===== config.mk =====
export PLATFORM = ihp-sg13g2
export DESIGN_NAME = trig_event_wb_master_flat
export DESIGN_NICKNAME = d
export VERILOG_FILES = /design/src/rtl/trig_event_wb_master_if.sv /design/src/rtl/trig_event_wb_master.sv /design/src/flat_wrapper.sv
export SDC_FILE = /design/constraint.sdc
export NUM_CORES = 1
export LEC_CHECK = 0
export BUFFER_PORTS_ARGS = -buffer_cell sg13g2_buf_2
export CORE_MARGIN = 20
export CORE_UTILIZATION = 40
export CTS_CLUSTER_DIAMETER = 150
export CTS_CLUSTER_SIZE = 5
export DETAILED_ROUTE_END_ITERATION = 12
export SLEW_MARGIN = 10
export SYNTH_ARGS = -nofsm -noshare
export SYNTH_HDL_FRONTEND = slang
export SYNTH_SLANG_ARGS = --single-unit

===== constraint.sdc =====
create_clock -name wb_clk_i -period 1.8 [get_ports wb_clk_i]
set_input_delay 0 -clock wb_clk_i [delete_from_list [all_inputs] [get_ports wb_clk_i]]
set_output_delay 0 -clock wb_clk_i [all_outputs]
set_load 0.005 [all_outputs]

===== src/rtl/trig_event_wb_master_if.sv =====
// Wishbone initiator-side bundle between the trigger event master and the PCI bridge WBS_* port.
interface trig_event_wb_master_if;
    logic        wbm_cyc_o;
    logic        wbm_stb_o;
    logic        wbm_we_o;
    logic [3:0]  wbm_sel_o;
    logic [31:0] wbm_adr_o;
    logic [31:0] wbm_dat_o;
    logic        wbm_cab_o;
    logic [2:0]  wbm_cti_o;
    logic [1:0]  wbm_bte_o;
    logic        wbm_ack_i;
    logic        wbm_err_i;
    logic        wbm_rty_i;

    modport master (
        output wbm_cyc_o, wbm_stb_o, wbm_we_o, wbm_sel_o, wbm_adr_o, wbm_dat_o,
               wbm_cab_o, wbm_cti_o, wbm_bte_o,
        input  wbm_ack_i, wbm_err_i, wbm_rty_i
    );

    modport slave (
        input  wbm_cyc_o, wbm_stb_o, wbm_we_o, wbm_sel_o, wbm_adr_o, wbm_dat_o,
               wbm_cab_o, wbm_cti_o, wbm_bte_o,
        output wbm_ack_i, wbm_err_i, wbm_rty_i
    );
endinterface


===== src/rtl/trig_event_wb_master.sv =====
// Queues trigger event words and writes them one by one into a host-memory ring via single Wishbone writes.
// Optional TRIG_EVT_WB_TIMEOUT_EN: a stuck write is abandoned after 1023 cycles and handled like err_i.
module trig_event_wb_master #(
    parameter int FIFO_DEPTH_LOG2 = 4,
    parameter int RING_AW         = 10,
    parameter int RETRY_GAP       = 8
) (
    input  logic                   wb_clk_i,
    input  logic                   wb_rst_i,
    input  logic                   enable_i,
    input  logic [31:0]            ring_base_i,
    input  logic [RING_AW-1:0]     host_rd_ptr_i,
    input  logic                   evt_valid_i,
    input  logic [31:0]            evt_data_i,
    trig_event_wb_master_if.master wbm,
    output logic [RING_AW-1:0]     wr_ptr_o,
    output logic                   irq_o,
    output logic [15:0]            drop_cnt_o,
    output logic                   bus_err_o
);
    localparam int FA    = FIFO_DEPTH_LOG2;
    localparam int PW    = FA + 1;
    localparam int DEPTH = 2 ** FA;
    localparam int RC_W  = $clog2(RETRY_GAP + 1);

    typedef enum logic [1:0] {IDLE, REQ, RETRY} state_t;

    state_t              state_q, state_d;
    logic                cyc_q, cyc_d;
    logic [31:0]         adr_q, adr_d;
    logic [31:0]         dat_q, dat_d;
    logic [RING_AW-1:0]  wr_ptr_q, wr_ptr_d;
    logic                irq_q, irq_d;
    logic [15:0]         drop_cnt_q, drop_cnt_d;
    logic                bus_err_q, bus_err_d;
    logic [RC_W-1:0]     retry_cnt_q, retry_cnt_d;
    logic [PW-1:0]       fifo_wr_q, fifo_wr_d;
    logic [PW-1:0]       fifo_rd_q, fifo_rd_d;
    logic [31:0]         fifo_mem [DEPTH];

    logic                fifo_empty, fifo_full, fifo_push, fifo_pop;
    logic                ring_full, req_timeout;
    logic [RING_AW-1:0]  wr_ptr_inc;

    assign fifo_empty = (fifo_wr_q == fifo_rd_q);
    assign fifo_full  = (fifo_wr_q[FA] != fifo_rd_q[FA]) && (fifo_wr_q[FA-1:0] == fifo_rd_q[FA-1:0]);
    assign wr_ptr_inc = wr_ptr_q + RING_AW'(1);
    assign ring_full  = (wr_ptr_inc == host_rd_ptr_i);

    // A pop in the same cycle frees the slot, so a full FIFO can still accept.
    assign fifo_push  = evt_valid_i && enable_i && (!fifo_full || fifo_pop);

`ifdef TRIG_EVT_WB_TIMEOUT_EN
    logic [9:0] to_cnt_q, to_cnt_d;

    always_comb begin
        to_cnt_d = '0;
        if (state_q == REQ) to_cnt_d = to_cnt_q + 10'd1;
    end

    always_ff @(posedge wb_clk_i) begin
        if (wb_rst_i) to_cnt_q <= '0;
        else          to_cnt_q <= to_cnt_d;
    end

    assign req_timeout = (state_q == REQ) && (to_cnt_q == 10'd1022);
`else
    assign req_timeout = 1'b0;
`endif

    always_comb begin
        state_d     = state_q;
        cyc_d       = cyc_q;
        adr_d       = adr_q;
        dat_d       = dat_q;
        wr_ptr_d    = wr_ptr_q;
        bus_err_d   = bus_err_q;
        retry_cnt_d = retry_cnt_q;
        fifo_pop    = 1'b0;
        unique case (state_q)
            IDLE: begin
                if (enable_i && !fifo_empty && !ring_full) begin
                    state_d = REQ;
                    cyc_d   = 1'b1;
                    adr_d   = (ring_base_i + {{(30-RING_AW){1'b0}}, wr_ptr_q, 2'b00}) & ~32'h3;
                    dat_d   = fifo_mem[fifo_rd_q[FA-1:0]];
                end
            end
            REQ: begin
                // ack > err > rty; a timeout behaves exactly like err.
                if (wbm.wbm_ack_i) begin
                    state_d  = IDLE;
                    cyc_d    = 1'b0;
                    fifo_pop = 1'b1;
                    wr_ptr_d = wr_ptr_inc;
                end else if (wbm.wbm_err_i || req_timeout) begin
                    state_d   = IDLE;
                    cyc_d     = 1'b0;
                    fifo_pop  = 1'b1;
                    bus_err_d = 1'b1;
                end else if (wbm.wbm_rty_i) begin
                    state_d     = (RETRY_GAP < 2) ? IDLE : RETRY;
                    cyc_d       = 1'b0;
                    retry_cnt_d = '0;
                end
            end
            RETRY: begin
                // The IDLE cycle that follows is the last of the RETRY_GAP idle cycles.
                if (int'(retry_cnt_q) >= RETRY_GAP - 2) state_d = IDLE;
                else                                    retry_cnt_d = retry_cnt_q + RC_W'(1);
            end
            default: state_d = IDLE;
        endcase
    end

    always_comb begin
        fifo_wr_d  = fifo_push ? fifo_wr_q + PW'(1) : fifo_wr_q;
        fifo_rd_d  = fifo_pop  ? fifo_rd_q + PW'(1) : fifo_rd_q;
        irq_d      = (wr_ptr_q != host_rd_ptr_i);
        drop_cnt_d = drop_cnt_q;
        if (evt_valid_i && !fifo_push && (drop_cnt_q != 16'hFFFF)) drop_cnt_d = drop_cnt_q + 16'd1;
    end

    always_ff @(posedge wb_clk_i) begin
        if (wb_rst_i) begin
            state_q     <= IDLE;
            cyc_q       <= 1'b0;
            adr_q       <= '0;
            dat_q       <= '0;
            wr_ptr_q    <= '0;
            irq_q       <= 1'b0;
            drop_cnt_q  <= '0;
            bus_err_q   <= 1'b0;
            retry_cnt_q <= '0;
            fifo_wr_q   <= '0;
            fifo_rd_q   <= '0;
        end else begin
            state_q     <= state_d;
            cyc_q       <= cyc_d;
            adr_q       <= adr_d;
            dat_q       <= dat_d;
            wr_ptr_q    <= wr_ptr_d;
            irq_q       <= irq_d;
            drop_cnt_q  <= drop_cnt_d;
            bus_err_q   <= bus_err_d;
            retry_cnt_q <= retry_cnt_d;
            fifo_wr_q   <= fifo_wr_d;
            fifo_rd_q   <= fifo_rd_d;
        end
    end

    always_ff @(posedge wb_clk_i) begin
        if (fifo_push) fifo_mem[fifo_wr_q[FA-1:0]] <= evt_data_i;
    end

    assign wbm.wbm_cyc_o = cyc_q;
    assign wbm.wbm_stb_o = cyc_q;
    assign wbm.wbm_we_o  = cyc_q;
    assign wbm.wbm_sel_o = {4{cyc_q}};
    assign wbm.wbm_adr_o = adr_q;
    assign wbm.wbm_dat_o = dat_q;
    assign wbm.wbm_cab_o = 1'b0;
    assign wbm.wbm_cti_o = 3'b000;
    assign wbm.wbm_bte_o = 2'b00;

    assign wr_ptr_o   = wr_ptr_q;
    assign irq_o      = irq_q;
    assign drop_cnt_o = drop_cnt_q;
    assign bus_err_o  = bus_err_q;
endmodule

===== src/flat_wrapper.sv =====
// flat-port wrapper written by rule: the top's interface ports become plain ports
module trig_event_wb_master_flat 
#(
    parameter int FIFO_DEPTH_LOG2 = 4,
    parameter int RING_AW         = 10,
    parameter int RETRY_GAP       = 8
)
  (wb_clk_i, wb_rst_i, enable_i, ring_base_i, host_rd_ptr_i, evt_valid_i, evt_data_i, wr_ptr_o, irq_o, drop_cnt_o, bus_err_o, wbm_wbm_cyc_o, wbm_wbm_stb_o, wbm_wbm_we_o, wbm_wbm_sel_o, wbm_wbm_adr_o, wbm_wbm_dat_o, wbm_wbm_cab_o, wbm_wbm_cti_o, wbm_wbm_bte_o, wbm_wbm_ack_i, wbm_wbm_err_i, wbm_wbm_rty_i);
  trig_event_wb_master_if wbm_i ();
  input  logic wb_clk_i;
  input  logic wb_rst_i;
  input  logic enable_i;
  input  logic [31:0] ring_base_i;
  input  logic [RING_AW-1:0] host_rd_ptr_i;
  input  logic evt_valid_i;
  input  logic [31:0] evt_data_i;
  output logic [RING_AW-1:0] wr_ptr_o;
  output logic irq_o;
  output logic [15:0] drop_cnt_o;
  output logic bus_err_o;
  output wire logic [$bits(wbm_i.wbm_cyc_o)-1:0] wbm_wbm_cyc_o;
  output wire logic [$bits(wbm_i.wbm_stb_o)-1:0] wbm_wbm_stb_o;
  output wire logic [$bits(wbm_i.wbm_we_o)-1:0] wbm_wbm_we_o;
  output wire logic [$bits(wbm_i.wbm_sel_o)-1:0] wbm_wbm_sel_o;
  output wire logic [$bits(wbm_i.wbm_adr_o)-1:0] wbm_wbm_adr_o;
  output wire logic [$bits(wbm_i.wbm_dat_o)-1:0] wbm_wbm_dat_o;
  output wire logic [$bits(wbm_i.wbm_cab_o)-1:0] wbm_wbm_cab_o;
  output wire logic [$bits(wbm_i.wbm_cti_o)-1:0] wbm_wbm_cti_o;
  output wire logic [$bits(wbm_i.wbm_bte_o)-1:0] wbm_wbm_bte_o;
  input wire logic [$bits(wbm_i.wbm_ack_i)-1:0] wbm_wbm_ack_i;
  input wire logic [$bits(wbm_i.wbm_err_i)-1:0] wbm_wbm_err_i;
  input wire logic [$bits(wbm_i.wbm_rty_i)-1:0] wbm_wbm_rty_i;
  assign wbm_wbm_cyc_o = wbm_i.wbm_cyc_o;
  assign wbm_wbm_stb_o = wbm_i.wbm_stb_o;
  assign wbm_wbm_we_o = wbm_i.wbm_we_o;
  assign wbm_wbm_sel_o = wbm_i.wbm_sel_o;
  assign wbm_wbm_adr_o = wbm_i.wbm_adr_o;
  assign wbm_wbm_dat_o = wbm_i.wbm_dat_o;
  assign wbm_wbm_cab_o = wbm_i.wbm_cab_o;
  assign wbm_wbm_cti_o = wbm_i.wbm_cti_o;
  assign wbm_wbm_bte_o = wbm_i.wbm_bte_o;
  assign wbm_i.wbm_ack_i = wbm_wbm_ack_i;
  assign wbm_i.wbm_err_i = wbm_wbm_err_i;
  assign wbm_i.wbm_rty_i = wbm_wbm_rty_i;
  trig_event_wb_master #(.FIFO_DEPTH_LOG2(FIFO_DEPTH_LOG2), .RING_AW(RING_AW), .RETRY_GAP(RETRY_GAP)) u_core (.wb_clk_i(wb_clk_i), .wb_rst_i(wb_rst_i), .enable_i(enable_i), .ring_base_i(ring_base_i), .host_rd_ptr_i(host_rd_ptr_i), .evt_valid_i(evt_valid_i), .evt_data_i(evt_data_i), .wbm(wbm_i), .wr_ptr_o(wr_ptr_o), .irq_o(irq_o), .drop_cnt_o(drop_cnt_o), .bus_err_o(bus_err_o));
endmodule

; ---- Word-level counts from Yosys, hierarchy flattened
; Memory sizes are Yosys's and may differ from the RTL's. A register that Yosys moved wholly into a read port is not among the register bits.
; Cells that the tools add are included.
[word_totals]
reg_bits = 75
mem_count = 1
output_inout_bits = 105
ram_bits = 512
input_bits = 81
word_cells = 76
[classes]
n_reduce_logical = 21
order_cmp = 1
n_addsub = 6
n_eq_ne = 15
bitwise = 1
mux = 21
[memory_table]
columns = memory, depth, width, read_ports, rd_ports_with_merged_regs, wr, line_no
row1 = u_core.fifo_mem, 16, 32, 1, 1, 1, trig_event_wb_master.sv:39  ; logic [31:0] fifo_mem [DEPTH];
[ops]
columns = op, n
row1 = $add A32 B12 Y32, 1
row2 = $add A16 B1 Y16 const B, 1
row3 = $mux W4, 4
row4 = $ne A16 B16 Y1 const B, 1
row5 = $add A10 B1 Y10 const B, 1
row6 = $add A5 B1 Y5 const B, 2
row7 = $eq A10 B10 Y1, 1
row8 = $mux W2, 5
row9 = $ne A10 B10 Y1, 1
row10 = $mux W1, 9
row11 = $reduce_and A3 Y1, 3
row12 = $ne A2 B2 Y1 const B, 4
row13 = $pmux W4 S2, 1
row14 = $logic_and A1 B1 Y1, 7
row15 = $pmux W2 S3, 1
row16 = $eq A5 B5 Y1, 1
row17 = $reduce_and A5 Y1, 1
row18 = $add A4 B1 Y4 const B, 1
row19 = $eq A4 B4 Y1, 1
row20 = $ge A4 B3 Y1 const B, 1
row21 = $logic_not A1 Y1, 4
row22 = $ne A2 B1 Y1 const B, 2
row23 = $ne A4 B4 Y1 const B, 1
row24 = $reduce_and A2 Y1, 2
row25 = 8 further kinds, 9

; ---- Longest topological paths before layout
; Gate-level depths: netlist (run 1).
[logic_depth]
ltp_word = 8
mapped_depth = 15
mapped_depth_nobuf = 9

; ---- Worst setup path after synthesis (run 1)
; OpenSTA, ideal clock, no wires.
[synth_path]
kind = register to register
start = reg u_core.wr_ptr_q[1] (netlist: u_core.wr_ptr_o[1])
end = reg u_core.adr_q[29] (netlist: u_core.wbm.wbm_adr_o[29])
setup_ns = 0.123
arrival_ns = 1.467
stages_incl_launch_ff = 13
synth_period_minus_slack_ns = 1.590
slack_ns = 0.210
n_path_buf = 3
required_ns = 1.677
path_cell_list = dfrbpq_1 buf_16 a22oi_1 o21ai_1 a21o_2 buf_8 nand3_1 a221oi_1 or3_2 buf_8 and4_1 xnor2_1 a21oi_2
[synth_via]
elab_chain_cells = 5
word_cells_on_any_way = 6
classes_between = add/sub: 2 / eq/ne: 1 / reduce/logical: 3
[synth_lines]
columns = item, line_no
row1 = from (decl), trig_event_wb_master.sv:32  ; logic [RING_AW-1:0] wr_ptr_q, wr_ptr_d;
row2 = from (signal assigned), trig_event_wb_master.sv:142  ; wr_ptr_q <= wr_ptr_d;
row3 = $add A10 B1 Y10, trig_event_wb_master.sv:47  ; assign wr_ptr_inc = wr_ptr_q + RING_AW'(1);
row4 = $eq A10 B10 Y1, trig_event_wb_master.sv:48  ; assign ring_full = (wr_ptr_inc == host_rd_ptr_i);
row5 = $logic_not A1 Y1, trig_event_wb_master.sv:82  ; if (enable_i && !fifo_empty && !ring_full) begin
row6 = $logic_and A1 B1 Y1, trig_event_wb_master.sv:82
row7 = $reduce_and A2 Y1 (no line), n/a
row8 = to (signal assigned), trig_event_wb_master.sv:140  ; adr_q <= adr_d;
row9 = to (decl), trig_event_wb_master.sv:30  ; logic [31:0] adr_q, adr_d;
; Parallel ways exist; a longest one is shown, timed or not.
; A chain may end at the register's enable or synchronous reset.

; ---- Final worst setup path (run 1)
[layout_path]
start = reg u_core.wr_ptr_q[1] (netlist: u_core.wr_ptr_o[1])
end = reg u_core.adr_q[30] (netlist: u_core.wbm.wbm_adr_o[30])
; The elaborated chain is that of the path after synthesis.

==> impl_metrics.json, run 1 <==
{
  "status": "finished with violations",
  "violations": "max-fanout violations",
  "drc_errors": 0,
  "yosys.area.top_type": "dfrbpq_1",
  "yosys_warnings": 1,
  "fmax_ghz": 0.5608,
  "slew_viol_final": 0,
  "hold_violations": 0,
  "root_buffer": "buf_16",
  "drt_wl_total_mm": 107.0,
  "dieHeight_um": 408.5,
  "globalRouteTotalUtil": 0.08288,
  "slew_headroom": 0.8529,
  "synth_area_um2": 54310,
  "cts_buffer_depth": 4,
  "startpoint_type": "register",
  "vias": 18650,
  "synthCells": 2105,
  "metal3_length_mm": 48.37,
  "final_antenna_net_count": 0,
  "finalSetupViolCount": 0,
  "cts_buffers": 173,
  "dieArea_um2": 166900,
  "rsz0062_at_grt": "yes",
  "ir_drop_uv": 24150,
  "worstPathArrival_ns": 2.06,
  "r2r_slack_ns": 0.02,
  "fin_crit_sh": 0.9906,
  "worstMarginPinSlew_ns": 0.3687,
  "worstPathMaxFanout": 8,
  "ys_seq_area_frac": 0.5583,
  "wl_metal4_mm": 1.246,
  "reg2regPathDepth": 14,
  "synth_common_cells": "619 x dfrbpq_1, 513 x mux2_1, 160 x mux4_1, 139 x buf_1, 113 x nand2_1",
  "tap_cells": 0,
  "fin_setup_tns_ns": 0,
  "design_area_um2": 69890,
  "area_growth_pct": 28.67,
  "cts_max_level": 5,
  "vias_per_cell": 5.814,
  "finalNetCount": 3285,
  "yosysTopAreaCellShare": 0.5583,
  "clkSlewWorstSetupHoldPaths_ns": 0.02,
  "critical_path_required_ns": 2.07,
  "gp_congestion": 0.4704,
  "totalPowerFinal_mw": 41.76,
  "row_count": 96,
  "layout.cells.non_filler": 3207,
  "cp-end-kind": "register",
  "antenna_found_initial": 0,
  "dp.cells": 2941,
  "critical_path_class": "reg -> reg",
  "synth_top_flop_cell": "dfrbpq_1",
  "yosys.cell_types.count": 43,
  "synth_area_leaders": "dfrbpq_1 56%, mux2_1 17%, mux4_1 11%",
  "routedWlPerCell_um": 33.35,
  "worstReg2RegStart": "u_core.wr_ptr_o[1]",
  "startpoint": "u_core.wr_ptr_o[1]",
  "cts.sinks": 619,
  "drv_fanout": 1,
  "hp-class": "in -> reg",
  "place_area_um2": 60340,
  "r2r-end": "u_core.wbm.wbm_adr_o[30]",
  "hpwl_mm": 78.17,
  "cts_tree": "built",
  "synth_seq_cells": 619,
  "min-delay-start": "wb_rst_i",
  "drive_above_1_share": 0.1612,
  "initial_core_util": 0.4065,
  "diodes": 0,
  "drt-metal2-wl_mm": 57.35,
  "boundaryPins": 186,
  "fp.coreArea_um2": 133600,
  "post-route-util": 0.5231,
  "drtPass1Iterations": 5,
  "drt_iter0_drc": 692,
  "syn_area_per_cell_um2": 25.80,
  "leakagePower_nw": 4578,
  "clock_skew_ns": 0.02478,
  "crit_path_end": "u_core.wbm.wbm_adr_o[30]",
  "clk_latency_ns": 0.41,
  "p_per_area_nw_per_um2": 597.6,
  "top_layer_used": "Metal4",
  "grt_overflow": 0,
  "io_buffers": 175,
  "period_needed_ns": 1.783,
  "drv_cap": 0,
  "die_w_um": 408.5,
  "grt_pass1_vias": 20560,
  "synth.most_common_cell": "dfrbpq_1",
  "grt_pass1_wl_mm": 159.9,
  "grt_max_degree": 17
}
[how the worst min path moves through the flow]
| stage | cells past startpoint | endpoint | slack, ns |
|---|---|---|---|
| finish | 3 | u_core.wbm.wbm_adr_o[7] | 0.17 |
| global route | 3 | u_core.wbm.wbm_adr_o[2] | 0.06 |
| CTS | 3 | u_core.wbm.wbm_adr_o[7] | 0.09 |
| detailed placement | 2 | u_core.wbm.wbm_adr_o[7] | 0.18 |
| floorplan | 2 | u_core.state_q[1] | 0.12 |
| global placement | 2 | u_core.wbm.wbm_adr_o[7] | 0.17 |
[through the flow]
step                worst slack, ns  hold slack, ns
finish                      0.01695          0.1672
global route               -0.05000         0.05660
CTS                        0.009323         0.09454
detailed placement         -0.08036          0.1777
global placement           -0.03006          0.1662
floorplan                    0.2102          0.1170
[registers in the layout, indices dropped and copies added (netlist names)]
name / count
u_core.fifo_mem: 512
u_core.state_q: 2
u_core.retry_cnt_q: 4
u_core.wbm.wbm_cyc_o: 1
u_core.drop_cnt_o: 16
u_core.fifo_rd_q: 5
u_core.wbm.wbm_dat_o: 32
u_core.wbm.wbm_adr_o: 30
u_core.irq_o: 1
u_core.fifo_wr_q: 5
u_core.wr_ptr_o: 10
u_core.bus_err_o: 1
[placed cells by master (no fill, tap or decap), types with 18 or more instances in the layout]
cell / instances
buf_2: 223
tiehi: 619
xnor2_1: 45
mux4_1: 160
dlygate4sd3_1: 72
o21ai_1: 30
nor2_1: 68
mux2_1: 513
buf_1: 182
dfrbpq_1: 613
xor2_1: 43
and2_1: 18
buf_16: 178
a21oi_1: 76
buf_4: 36
buf_8: 46
nand3_1: 32
nand2_1: 110
[report_power, final]
part	switching, mW	internal (mW)
logic	0.908	1.22
registers	0.280	19.7
clock network	5.42	14.3
total	6.61	35.2
[layout make-up]
cell class	count	area [µm²]
clock buffer	177	8029
fill	6786	63710
tie	627	4551
clock inverter	1	5.443
multi-input combinational	1207	20710
inverter	16	87.09
timing repair buffer	560	6173
sequential	619	30340
[per-layer routing]
layer | track usage | up-vias
Metal1 | - | 9769
Metal2 | 0.2017 | 8682
Metal3 | 0.1355 | 195
Metal4 | 0.0005782 | 0
Metal5 | 0 | -
[kinds of logic (layout without fill, tap and decap cells)]
family                 after synthesis  count (layout)  synth area share
AO/OA/AOI/OAI                      128             128           0.02301
XOR/XNOR                            88              88           0.02352
buffers and inverters              277             754           0.06117
flip-flops                         619             619            0.5583
multiplexers                       673             673            0.2836
other                                2             627         0.0002672
AND/OR/NAND/NOR                    318             318           0.05011
[critical path, cell delays in order, from the launching register on]
cell      delay (ns)
dfrbpq_2        0.21
nand3_1         0.12
nor3_2          0.12
buf_2           0.14
nor2_1          0.05
a21oi_1         0.08
nand4_1         0.12
nand4_1         0.08
buf_2           0.09
and3_2          0.18
buf_8           0.11
buf_2           0.10
buf_8           0.09
o21ai_1         0.08
a21oi_1         0.11
[what timing repair did]
item	4_1_cts	5_1_grt
setup buffers	2	14
cloned	0	0
gates resized for setup	8	41
pin swaps	3	7
endpoints found under the setup margin	40	170
hold buffers	72	0
endpoints found under the hold margin	392	0
(Power assumes the default switching activity.)
==> inputs of run 2 (changes only) <==
--- a/config.mk
+++ b/config.mk
@@ -12,4 +12,5 @@
 export CTS_CLUSTER_SIZE = 5
 export DETAILED_ROUTE_END_ITERATION = 12
+export SKIP_LAST_GASP = 1
 export SLEW_MARGIN = 10
 export SYNTH_ARGS = -nofsm -noshare
==> constraint.sdc (replaced) <==
create_clock -name wb_clk_i -period 1.7 [get_ports wb_clk_i]
set_input_delay 0 -clock wb_clk_i [delete_from_list [all_inputs] [get_ports wb_clk_i]]
set_output_delay 0 -clock wb_clk_i [all_outputs]
set_load 0.02 [all_outputs]
==> impl_metrics.json, run 2 (synthesis results as in run 1) <==
{
  "reg2regPathDepth": 14,
  "grt_pass1_wl_mm": 161.9,
  "violations": "max-fanout violations, negative setup slack",
  "status": "finished with violations",
  "startpoint_type": "register",
  "fp.coreArea_um2": 133600,
  "leakagePower_nw": 4512,
  "drt-metal2-wl_mm": 58.90,
  "clk_latency_ns": 0.41,
  "metal3_length_mm": 48.89,
  "dieHeight_um": 408.5,
  "worstMarginPinSlew_ns": 0.3705,
  "crit_path_end": "u_core.wbm.wbm_adr_o[11]",
  "gp_congestion": 0.4782,
  "startpoint": "u_core.wr_ptr_o[1]",
  "boundaryPins": 186,
  "vias_per_cell": 5.807,
  "rsz0062_at_grt": "yes",
  "final_antenna_net_count": 0,
  "hpwl_mm": 79.84,
  "cts_tree": "built",
  "initial_core_util": 0.4065,
  "die_w_um": 408.5,
  "ir_drop_uv": 12670,
  "clkSlewWorstSetupHoldPaths_ns": 0.02,
  "grt_overflow": 0,
  "largest_reg_flops": 512,
  "finalNetCount": 3358,
  "cts_buffer_depth": 4,
  "grt_pass1_vias": 20580,
  "drive_above_1_share": 0.1881,
  "worstReg2RegStart": "u_core.wr_ptr_o[1]",
  "vias": 19050,
  "drv_fanout": 1,
  "final_cell_mix": "619 x tiehi, 611 x dfrbpq_1, 513 x mux2_1",
  "routedWlPerCell_um": 33.35,
  "drt_iter0_drc": 796,
  "drv_cap": 0,
  "globalRouteTotalUtil": 0.08391,
  "grt_max_degree": 17,
  "whs_ns": 0.1481,
  "finalSetupViolCount": 54,
  "nFillCells": 6605,
  "period_needed_ns": 1.844,
  "critical_path_required_ns": 1.97,
  "area_growth_pct": 32.29,
  "tap_cells": 0,
  "dieArea_um2": 166900,
  "root_buffer": "buf_16",
  "slew_viol_final": 0,
  "slew_headroom": 0.8522,
  "layout_commonest_cell": "tiehi",
  "cp-end-kind": "register",
  "p_per_area_nw_per_um2": 619.6,
  "drt_wl_total_mm": 109.4,
  "cts_buffers": 173,
  "drtPass1Iterations": 4,
  "cts_max_level": 5,
  "row_count": 96,
  "drc_errors": 0,
  "antenna_found_initial": 0,
  "fmax_ghz": 0.5424,
  "cts.sinks": 619,
  "io_buffers": 175,
  "worstPathMaxFanout": 4,
  "fin_crit_sh": 1.085,
  "hp-class": "in -> reg",
  "worstPathArrival_ns": 2.11,
  "r2r-end": "u_core.wbm.wbm_adr_o[11]",
  "fin_ws_ns": -0.1438,
  "diodes": 0,
  "r2r_slack_ns": -0.14,
  "min-delay-start": "wb_rst_i",
  "pre_cts_ws_ns": -0.3951,
  "wl_metal4_mm": 1.604,
  "totalPowerFinal_mw": 44.52,
  "hold_violations": 0,
  "clock_skew_ns": 0.02038,
  "critical_path_class": "reg -> reg"
}
==> run 2: repair_timing <==
action / CTS / global route
setup buffers: 16 / 35
hold endpoints to repair: 423 / 1
resized for setup: 53 / 136
setup endpoints to repair: 75 / 395
pin swaps: 17 / 53
hold buffers: 75 / 1
==> run 2: worst min path at each step <==
stage                                           to  slack (ns)  cells after the start
after floorplan                  u_core.state_q[1]        0.12                      2
after global placement     u_core.wbm.wbm_adr_o[2]        0.16                      2
after detailed placement   u_core.wbm.wbm_adr_o[2]        0.17                      2
after CTS                 u_core.wbm.wbm_adr_o[29]        0.03                      5
after global routing       u_core.wbm.wbm_adr_o[2]        0.06                      3
final                      u_core.wbm.wbm_adr_o[2]        0.15                      3
==> run 2: critical path, cell delays in order, from the launching register on <==
cell,delay [ns]
dfrbpq_2,0.19
buf_1,0.09
buf_8,0.08
a22oi_1,0.08
o21ai_1,0.16
a21o_2,0.16
buf_1,0.08
nand3_1,0.16
buf_1,0.11
buf_1,0.06
a21o_1,0.13
o21ai_1,0.13
xnor2_1,0.13
nand2_2,0.08
a21oi_2,0.07
==> run 2: layout make-up <==
cell class / count / area [µm²] / area share
Sequential cell: 619 / 30340 / 0.4222
Timing Repair Buffer: 633 / 7873 / 0.1096
Multi-Input combinational cell: 1207 / 20970 / 0.2919
Clock buffer: 177 / 8029 / 0.1117
Inverter: 16 / 87.09 / 0.001212
Tie cell: 627 / 4551 / 0.06333
Clock inverter: 1 / 5.443 / 0.00007575
==> run 2: stage by stage <==
| step | cell area [µm²] | std cells | util | TNS, ns |
|---|---|---|---|---|
| after CTS | 70730 | 3248 | 0.5294 | -0.6437 |
| final | 71850 | 3280 | 0.5378 | -2.521 |
| after global placement | 61030 | 2978 | 0.4568 | -4.249 |
| after floorplan | 58850 | 2730 | - | 0 |
| after global routing | 71850 | 3280 | 0.5378 | -16.35 |
| after detailed placement | 61030 | 2979 | 0.4569 | -11.63 |
==> run 2: layer usage <==
layer   global-route usage  part of all wire
Metal4           0.0006284             0.015
Metal3              0.1356              0.45
Metal5                   0                 0
Metal2              0.2060              0.54
==> run 2: report_power, final <==
group	internal [mW]	total, mW	switching (mW)
Sequential	20.8	21.1	0.307
Clock	15.1	20.8	5.72
Combinational	1.46	2.57	1.11
==> inputs of run 3 (changes only) <==
- SKIP_LAST_GASP: 1 -> unset
==> impl_metrics.json, run 3 (synthesis results as in run 1) <==
{
  "status": "finished with violations",
  "violations": "max-fanout violations, negative setup slack",
  "hp-class": "in -> reg",
  "r2r_slack_ns": -0.16,
  "hold_violations": 0,
  "r2r-end": "u_core.wbm.wbm_adr_o[11]",
  "critical_path_required_ns": 1.97,
  "clkSlewWorstSetupHoldPaths_ns": 0.02,
  "cp-end-kind": "register",
  "worstMarginPinSlew_ns": 0.3703,
  "reg2regPathDepth": 14,
  "drv_cap": 0,
  "period_needed_ns": 1.862,
  "row_count": 96,
  "io_buffers": 175,
  "tap_cells": 0,
  "final_antenna_net_count": 0,
  "drtPass1Iterations": 5,
  "drt_iter0_drc": 780,
  "slew_headroom": 0.8523,
  "cts_tree": "built",
  "dieArea_um2": 166900,
  "initial_core_util": 0.4065,
  "drv_fanout": 1,
  "drt-metal2-wl_mm": 59.24,
  "grt_pass1_vias": 20590,
  "slew_viol_final": 0,
  "diodes": 0,
  "min-delay-start": "wb_rst_i",
  "drt_wl_total_mm": 109.5,
  "vias": 19000,
  "ir_drop_uv": 12620,
  "area_growth_pct": 32.68,
  "metal3_length_mm": 48.80,
  "clk_latency_ns": 0.41,
  "finalNetCount": 3361,
  "largest_reg_flops": 512,
  "drive_above_1_share": 0.1965,
  "startpoint": "u_core.wr_ptr_o[1]",
  "grt_overflow": 0,
  "grt_pass1_wl_mm": 161.9,
  "layout_commonest_cell": "tiehi",
  "fp.coreArea_um2": 133600,
  "cts_buffers": 173,
  "root_buffer": "buf_16",
  "cts.sinks": 619,
  "routedWlPerCell_um": 33.36,
  "leakagePower_nw": 4502,
  "worstReg2RegStart": "u_core.wr_ptr_o[1]",
  "worstPathMaxFanout": 4,
  "nFillCells": 6594,
  "boundaryPins": 186,
  "pre_cts_ws_ns": -0.3951,
  "wl_metal4_mm": 1.484,
  "cts_buffer_depth": 4,
  "globalRouteTotalUtil": 0.08392,
  "gp_congestion": 0.4782,
  "rsz0062_at_grt": "yes",
  "dieHeight_um": 408.5,
  "grt_max_degree": 17,
  "die_w_um": 408.5,
  "crit_path_end": "u_core.wbm.wbm_adr_o[11]",
  "startpoint_type": "register",
  "fmax_ghz": 0.5369,
  "cts_max_level": 5,
  "p_per_area_nw_per_um2": 618.2,
  "drc_errors": 0,
  "post-route-util": 0.5394,
  "fin_crit_sh": 1.096,
  "finalSetupViolCount": 31,
  "antenna_found_initial": 0,
  "worstPathArrival_ns": 2.13,
  "critical_path_class": "reg -> reg",
  "final_cell_mix": "619 x tiehi, 610 x dfrbpq_1, 513 x mux2_1",
  "clock_skew_ns": 0.02198,
  "hpwl_mm": 79.84,
  "fin_ws_ns": -0.1625,
  "vias_per_cell": 5.788,
  "fin_setup_tns_ns": -1.840
}
## run 3: worst min path at each step
stage	to	slack [ns]	cells past startpoint
2_1_floorplan	u_core.state_q[1]	0.12	2
3_3_place_gp	u_core.wbm.wbm_adr_o[2]	0.16	2
3_5_place_dp	u_core.wbm.wbm_adr_o[2]	0.17	2
4_1_cts	u_core.wbm.wbm_adr_o[29]	0.03	5
5_1_grt	u_core.wbm.wbm_adr_o[2]	0.06	3
6_report	u_core.wbm.wbm_adr_o[2]	0.15	3
## run 3: critical path, cell delays in order (launching register included)
cell,delay (ns)
dfrbpq_2,0.19
buf_1,0.09
buf_8,0.08
a22oi_1,0.08
o21ai_1,0.15
a21o_2,0.16
buf_1,0.08
nand3_1,0.18
buf_1,0.12
buf_1,0.07
a21o_1,0.12
o21ai_1,0.11
xnor2_1,0.11
nand2_1,0.08
a21oi_1,0.09
## run 3: routing by layer
layer,share of wire,global-route usage
Metal5,0.000037,0
Metal3,0.45,0.1356
Metal2,0.54,0.2061
Metal4,0.014,0.0006284
## run 3: final cells by class
cell class              count  area, µm²  area share
clock buffers             177       8029      0.1114
flip-flops and latches    619      30340      0.4210
inverters                  16      87.09    0.001208
multi-input cells        1207      21090      0.2926
clock inverters             1      5.443  0.00007553
repair buffers            636       7965      0.1105
tie cells                 627       4551     0.06314
## run 3: metrics by stage
| stage | instance area, µm² | hold slack [ns] | total power [mW] | std cells |
|---|---|---|---|---|
| 3_3_place_gp | 61030 | 0.1612 | 23.42 | 2978 |
| 6_report | 72070 | 0.1478 | 44.55 | 3283 |
| 4_1_cts | 70760 | 0.02569 | 44.47 | 3248 |
| 3_5_place_dp | 61030 | 0.1688 | 23.48 | 2979 |
| 5_1_grt | 72070 | 0.06159 | 45.57 | 3283 |
| 2_1_floorplan | 58850 | 0.1170 | 22.82 | 2730 |
## run 3: report_power, final
group          total, mW  internal, mW  switching [mW]
Combinational       2.60          1.48            1.12
Clock               20.8          15.1            5.71
Sequential          21.1          20.8           0.308
Total               44.5          37.4            7.14
## run 3: timing repair
action                                  in CTS  in global routing
gates resized for setup                     60                160
hold buffers                                75                  1
endpoints found under the setup margin      75                395
setup buffers                               16                 37
hold endpoints to repair                   423                  1
pin swaps                                   22                 47
